[src/rtl/load_store_unit_if.sv]
// Pipeline-side request/response and word-memory signals of the load/store unit.
interface load_store_unit_if #(
  parameter int ADDR_WIDTH = 32
);
  logic                  req;
  logic                  is_store;
  logic [2:0]            op;
  logic [ADDR_WIDTH-1:0] addr;
  logic [31:0]           store_data;
  logic                  busy;
  logic                  done;
  logic                  err;
  logic [31:0]           load_data;
  logic [ADDR_WIDTH-1:0] mem_addr;
  logic [31:0]           mem_wdata;
  logic                  mem_read;
  logic                  mem_write;
  logic [31:0]           mem_rdata;

  // Pipeline control plus data memory, seen from outside the unit
  modport master (
    output req, is_store, op, addr, store_data, mem_rdata,
    input  busy, done, err, load_data, mem_addr, mem_wdata, mem_read, mem_write
  );

  // The load/store unit itself
  modport slave (
    input  req, is_store, op, addr, store_data, mem_rdata,
    output busy, done, err, load_data, mem_addr, mem_wdata, mem_read, mem_write
  );
endinterface

[src/rtl/load_store_unit.sv]
// Load/store unit: byte/half/word loads with sign/zero extension and
// read-modify-write sub-word stores against a big-endian word memory.
module load_store_unit #(
  parameter int ADDR_WIDTH = 32
) (
  input  logic         clk,
  input  logic         rst,
  load_store_unit_if.slave bus
);

  localparam logic [1:0] IDLE = 2'd0;
  localparam logic [1:0] RD   = 2'd1;
  localparam logic [1:0] WR   = 2'd2;
  localparam logic [1:0] DONE = 2'd3;

  logic [1:0]            state;
  logic                  st_r;
  logic [2:0]            op_r;
  logic [ADDR_WIDTH-1:0] addr_r;
  logic [15:0]           sdata_r;
  logic [31:0]           wdata_r;
  logic                  err_r;
  logic [31:0]           load_r;

  logic                  dec_illegal;
  logic                  dec_misal;
  logic [7:0]            byte_sel;
  logic [15:0]           half_sel;
  logic [31:0]           load_ext;
  logic [31:0]           merged;

  // Classify the incoming request as illegal or misaligned
  always_comb begin
    dec_illegal = (bus.op[1:0] == 2'b10) || (bus.op == 3'b111) ||
                  (bus.is_store && bus.op[2]);
    dec_misal   = ((bus.op[1:0] == 2'b01) && bus.addr[0]) ||
                  ((bus.op[1:0] == 2'b11) && (bus.addr[1:0] != 2'b00));
  end

  // Lane extraction/extension for loads and lane merge for sub-word stores
  always_comb begin
    byte_sel = '0;
    case (addr_r[1:0])
      2'd0: byte_sel = bus.mem_rdata[31:24];
      2'd1: byte_sel = bus.mem_rdata[23:16];
      2'd2: byte_sel = bus.mem_rdata[15:8];
      default: byte_sel = bus.mem_rdata[7:0];
    endcase
    half_sel = addr_r[1] ? bus.mem_rdata[15:0] : bus.mem_rdata[31:16];

    case (op_r[1:0])
      2'b00:   load_ext = {{24{~op_r[2] & byte_sel[7]}}, byte_sel};
      2'b01:   load_ext = {{16{~op_r[2] & half_sel[15]}}, half_sel};
      default: load_ext = bus.mem_rdata;
    endcase

    merged = bus.mem_rdata;
    if (op_r[1:0] == 2'b00) begin
      case (addr_r[1:0])
        2'd0: merged[31:24] = sdata_r[7:0];
        2'd1: merged[23:16] = sdata_r[7:0];
        2'd2: merged[15:8]  = sdata_r[7:0];
        default: merged[7:0] = sdata_r[7:0];
      endcase
    end else if (addr_r[1]) begin
      merged[15:0] = sdata_r;
    end else begin
      merged[31:16] = sdata_r;
    end
  end

  // Request sequencing: IDLE -> (RD) -> (WR) -> DONE -> IDLE
  always_ff @(posedge clk or posedge rst) begin
    if (rst) begin
      state   <= IDLE;
      st_r    <= 1'b0;
      op_r    <= '0;
      addr_r  <= '0;
      sdata_r <= '0;
      wdata_r <= '0;
      err_r   <= 1'b0;
      load_r  <= '0;
    end else begin
      case (state)
        IDLE: begin
          if (bus.req) begin
            st_r    <= bus.is_store;
            op_r    <= bus.op;
            addr_r  <= bus.addr;
            sdata_r <= bus.store_data[15:0];
            if (dec_illegal || dec_misal) begin
              err_r <= 1'b1;
              state <= DONE;
            end else begin
              err_r <= 1'b0;
              if (!bus.is_store) begin
                state <= RD;
              end else if (bus.op[1:0] == 2'b11) begin
                wdata_r <= bus.store_data;
                state   <= WR;
              end else begin
                state <= RD;
              end
            end
          end
        end
        RD: begin
          if (st_r) begin
            wdata_r <= merged;
            state   <= WR;
          end else begin
            load_r <= load_ext;
            state  <= DONE;
          end
        end
        WR:      state <= DONE;
        default: state <= IDLE;
      endcase
    end
  end

  // Outputs decoded from registered state so reset clears them at once
  assign bus.busy      = (state != IDLE);
  assign bus.done      = (state == DONE);
  assign bus.err       = (state == DONE) && err_r;
  assign bus.load_data = load_r;
  assign bus.mem_read  = (state == RD);
  assign bus.mem_write = (state == WR);
  assign bus.mem_addr  = ((state == RD) || (state == WR)) ?
                         {addr_r[ADDR_WIDTH-1:2], 2'b00} : '0;
  assign bus.mem_wdata = (state == WR) ? wdata_r : '0;

endmodule

[src/flat_wrapper.sv]
// flat-port wrapper written by rule: the top's interface ports become plain ports
module load_store_unit_flat 
#(
  parameter int ADDR_WIDTH = 32
)
  (clk, rst, bus_req, bus_is_store, bus_op, bus_addr, bus_store_data, bus_mem_rdata, bus_busy, bus_done, bus_err, bus_load_data, bus_mem_addr, bus_mem_wdata, bus_mem_read, bus_mem_write);
  load_store_unit_if #(.ADDR_WIDTH(ADDR_WIDTH)) bus_i ();
  input  logic clk;
  input  logic rst;
  input wire logic [$bits(bus_i.req)-1:0] bus_req;
  input wire logic [$bits(bus_i.is_store)-1:0] bus_is_store;
  input wire logic [$bits(bus_i.op)-1:0] bus_op;
  input wire logic [$bits(bus_i.addr)-1:0] bus_addr;
  input wire logic [$bits(bus_i.store_data)-1:0] bus_store_data;
  input wire logic [$bits(bus_i.mem_rdata)-1:0] bus_mem_rdata;
  output wire logic [$bits(bus_i.busy)-1:0] bus_busy;
  output wire logic [$bits(bus_i.done)-1:0] bus_done;
  output wire logic [$bits(bus_i.err)-1:0] bus_err;
  output wire logic [$bits(bus_i.load_data)-1:0] bus_load_data;
  output wire logic [$bits(bus_i.mem_addr)-1:0] bus_mem_addr;
  output wire logic [$bits(bus_i.mem_wdata)-1:0] bus_mem_wdata;
  output wire logic [$bits(bus_i.mem_read)-1:0] bus_mem_read;
  output wire logic [$bits(bus_i.mem_write)-1:0] bus_mem_write;
  assign bus_i.req = bus_req;
  assign bus_i.is_store = bus_is_store;
  assign bus_i.op = bus_op;
  assign bus_i.addr = bus_addr;
  assign bus_i.store_data = bus_store_data;
  assign bus_i.mem_rdata = bus_mem_rdata;
  assign bus_busy = bus_i.busy;
  assign bus_done = bus_i.done;
  assign bus_err = bus_i.err;
  assign bus_load_data = bus_i.load_data;
  assign bus_mem_addr = bus_i.mem_addr;
  assign bus_mem_wdata = bus_i.mem_wdata;
  assign bus_mem_read = bus_i.mem_read;
  assign bus_mem_write = bus_i.mem_write;
  load_store_unit #(.ADDR_WIDTH(ADDR_WIDTH)) u_core (.clk(clk), .rst(rst), .bus(bus_i));
endmodule
[config.mk]
export PLATFORM = ihp-sg13g2
export DESIGN_NAME = load_store_unit_flat
export DESIGN_NICKNAME = d
export VERILOG_FILES = /design/src/rtl/load_store_unit_if.sv /design/src/rtl/load_store_unit.sv /design/src/flat_wrapper.sv
export SDC_FILE = /design/constraint.sdc
export NUM_CORES = 1
export LEC_CHECK = 0
export ABC_AREA = 0
export ABC_CLOCK_PERIOD_IN_PS = 8370
export BUFFER_PORTS_ARGS = -buffer_cell sg13g2_buf_2
export CAP_MARGIN = 0
export CORE_MARGIN = 20
export CORE_UTILIZATION = 50
export CTS_CLUSTER_DIAMETER = 50
export DETAILED_ROUTE_END_ITERATION = 7
export HOLD_SLACK_MARGIN = 0.02
export PLACE_DENSITY = 0.86
export SYNTH_ARGS = -nofsm -noshare
export SYNTH_HDL_FRONTEND = slang
export SYNTH_SLANG_ARGS = --single-unit
[constraint.sdc]
create_clock -name clk -period 8.37 [get_ports clk]
set_input_delay 1.2555 -clock clk [delete_from_list [all_inputs] [get_ports clk]]
set_output_delay 1.2555 -clock clk [all_outputs]
set_load 0.01 [all_outputs]
==> metrics.md <==
| Metric | Value |
|---|---|
| Outcome | `finished with violations` |
| Failing checks | `fanout limit` |
| Worst Hold Class | `flop to flop` |
| WP buf/inv | `5` |
| Share of layout cells above drive strength 1 | `27.4%` |
| Num rows | `38` |
| Area of the multi-input gates | `4430 µm²` |
| First-pass GRT wire length | `44200 µm` |
| Final Slew Violations | `0` |
| Mapped Area | `11200 µm²` |
| DR pass1 iterations | `5` |
| Max_cap viols | `0` |
| Mapped Cells | `654` |
| Vias in the first global route | `6160` |
| Largest net degree at the start of global routing | `17` |
| Antenna Violating Nets Remaining | `0` |
| GRT overflow | `0` |
| Synthesis-stage register bit count | `119` |
| Nets | `1037` |
| Slew margin rel. | `85.5%` |
| Yosys warnings | `1` |
| Seq/Total Area, Yosys | `52.0%` |
| Average wire per standard cell | `31.5 µm` |
| Final period demand of the worst path | `2.94 ns` |
| Setup Total Neg Slack | `0 ns` |
| Metal4 WL | `1780 µm` |
| Cell variety after synth | `30` |
| Pwr Total | `0.00300 W` |
| Clock sinks | `119` |
| Port Buffers | `201` |
| Tap cells | `0` |
| Core area | `21400 µm²` |
| Routed WL | `29700 µm` |
| Synth-to-Final Area Change | `30.6%` |
| Max-fanout violation count | `1` |
| CP top delay family | `buffers and inverters` |
| CP Capture Type | `primary output` |
| Dpl hpwl | `23100 µm` |
| Slowest CP cell | `dfrbpq_1` |
| DR DRC count | `0` |
| Cell taking the most area after synthesis | `dfrbpq_1` |
| Htree depth | `5` |
| Critical path cell sequence | `nor2b_1, buf_1, buf_1, buf_1, buf_1, and2_1, buf_2` |
| Top_reg_cell synth | `dfrbpq_1` |
| Chip width | `190 µm` |
| Final hold vios | `0` |
| Fmax | `340 MHz` |
| Worst-Margin Slew | `0.363 ns` |
| Metal3 WL | `14100 µm` |
| Initial antenna violation count | `0` |
| Starting Density | `52.3%` |
| Worst reg-to-reg path cell count | `9` |
| Leak pwr | `548 nW` |
| Number of DRC markers in iteration 0 | `486` |
| FF/Latch Area | `5830 µm²` |
| Area share of the leading cell type in the synthesized netlist | `52.0%` |
| Routability cong. | `0.606` |
| Fill cells | `991` |
| Final period util | `35.1%` |
| I/O pin count | `204` |
| Crit path largest cell delay | `0.23 ns` |
| R2R Setup Slk | `6.44 ns` |
| Area after DPL | `13100 µm²` |
| Via/cell ratio | `6.35` |
| Startpoint type of the worst setup path | `flop` |
| Crit path DAT | `1.68 ns` |
| Worst EP required | `7.11 ns` |
| Worst r2r dst | `u_core.wdata_r[27]$_DFFE_PP0P_` |
| Total CTS buffers | `49` |
| Die Area | `36000 µm²` |
| Setup Skew | `0.00830 ns` |
| Worst-path clk slew | `0.02 ns` |
| CP startpoint | `u_core.state[1]$_DFFE_PP0P_` |
| Die Y | `190 µm` |
| TritonCTS clock tree | `done` |
| Metal2 wire length | `13700 µm` |
| CTS resizes | `0` |
| Diode count | `0` |
| Worst-path fanout max | `8` |
| Max VDD drop | `0.00349 V` |
| Design Area, Final | `14700 µm²` |
| Setup Buffers After CTS | `0` |
| RSZ-0062 raised after global routing | `false` |
| Critical R2R Launch | `u_core.state[1]$_DFFE_PP0P_` |
| Total track usage | `10.8%` |
| Crit path depth | `7` |
| Top cells by area, synth | `dfrbpq_1, mux2_1, a22oi_1` |
| Root Driver | `buf_8` |
| Power Dens Cells | `205 nW/µm²` |
| Most used cell, CP | `buf_1` |
| Vias | `5977` |
| Clock latency on the worst-skew pair | `0.36 ns` |
| Final setup viols | `0` |
| CTS Hold Buffers Added | `0` |
| Setup Crit Path Kind | `flop to primary output` |
| Syn avg cell area | `17.2 µm²` |
| CP endpoint | `bus_mem_wdata[27]` |
| Clock Path Buffers | `3` |
[through the flow]
step | setup slack (ns) | hold slack (ns) | utilization (%) | cells
2_1_floorplan | 4.87 | 0.273 | - | 655
3_3_place_gp | 5.61 | 0.276 | 61.1 | 883
3_5_place_dp | 5.55 | 0.278 | 61.1 | 883
4_1_cts | 5.39 | 0.285 | 68.3 | 941
5_1_grt | 5.28 | 0.308 | 68.3 | 941
6_report | 5.43 | 0.283 | 68.3 | 941
[synthesized netlist by cell type (all sizes together), types with 2 or more instances]
library cell,instances
nor4,2
nand2b,3
a21oi,59
or4,8
nand3,3
nor2b,4
a22oi,59
and2,67
dfrbpq,119
nand2,59
inv,74
o21ai,36
nor2,7
mux2,54
buf,55
a21o,16
a221oi,25
[how the worst min path moves through the flow]
stage	startpoint	to	slack (ns)	depth (start not counted)
after floorplan	u_core.wdata_r[24]$_DFFE_PP0P_	u_core.wdata_r[24]$_DFFE_PP0P_	0.27	2
after global placement	u_core.bus.load_data[7]$_DFFE_PP0P_	u_core.bus.load_data[7]$_DFFE_PP0P_	0.28	2
after detailed placement	u_core.bus.load_data[4]$_DFFE_PP0P_	u_core.bus.load_data[4]$_DFFE_PP0P_	0.28	2
after CTS	u_core.bus.load_data[4]$_DFFE_PP0P_	u_core.bus.load_data[4]$_DFFE_PP0P_	0.29	2
after global routing	u_core.bus.load_data[2]$_DFFE_PP0P_	u_core.bus.load_data[2]$_DFFE_PP0P_	0.31	2
final	u_core.bus.load_data[1]$_DFFE_PP0P_	u_core.bus.load_data[1]$_DFFE_PP0P_	0.28	2
[worst reg2reg max path, stage by stage (launching register included)]
cell and delay, ns:
dfrbpq_1 0.23, nand2b_1 0.19, inv_1 0.12, a22oi_1 0.17
buf_1 0.23, buf_1 0.23, buf_1 0.20, buf_1 0.22
a21oi_1 0.10, a22oi_1 0.11
[flip-flops by register name, indices dropped and copies added, names as in the netlist]
signal	count
u_core.addr_r	32
u_core.bus.load_data	32
u_core.err_r	1
u_core.op_r	3
u_core.sdata_r	16
u_core.st_r	1
u_core.state	2
u_core.wdata_r	32
[placed cells by master (no fill, tap or decap), types with 5 or more instances in the layout]
master | synthesis | final
buf_2 | 19 | 201
dfrbpq_1 | 119 | 119
inv_1 | 73 | 82
buf_1 | 25 | 82
and2_1 | 67 | 67
a22oi_1 | 59 | 59
nand2_1 | 58 | 58
a21oi_1 | 57 | 57
mux2_1 | 54 | 54
o21ai_1 | 36 | 36
buf_8 | 4 | 33
a221oi_1 | 25 | 25
a21o_1 | 16 | 16
buf_16 | 0 | 16
or4_1 | 8 | 8
nor2_1 | 5 | 5
[routing by layer]
| layer | vias up | global-route usage, % | share of wire (%) |
|---|---|---|---|
| Metal1 | 2918 | - | - |
| Metal2 | 2772 | 25.7 | 46 |
| Metal3 | 279 | 18.1 | 48 |
| Metal4 | 8 | 0.136 | 6.0 |
| Metal5 | - | 0 | 0.11 |
[cells by family (layout without fill, tap and decap cells)]
logic type	count (synthesis)	in the layout	synth area share (%)
buf+inv	129	415	8.50
compound gates	195	195	18.5
simple gates	156	156	12.2
other cells	1	2	0.0647
mux	54	54	8.73
flops	119	119	52.0
[layout make-up]
cell class              count  share of cell area [%]
multi-input cells         405                    30.3
clock inverters             9                   0.334
tie cells                   2                  0.0991
clock buffers              49                    10.3
inverters                  74                    2.76
repair buffers            283                    16.5
flip-flops and latches    119                    39.8
[report_power, final]
part	switching, W	internal, W
clock	0.000228	0.000568
sequential	0.000114	0.00115
combinational	0.000520	0.000419
Power figures use the tool's default switching activity.
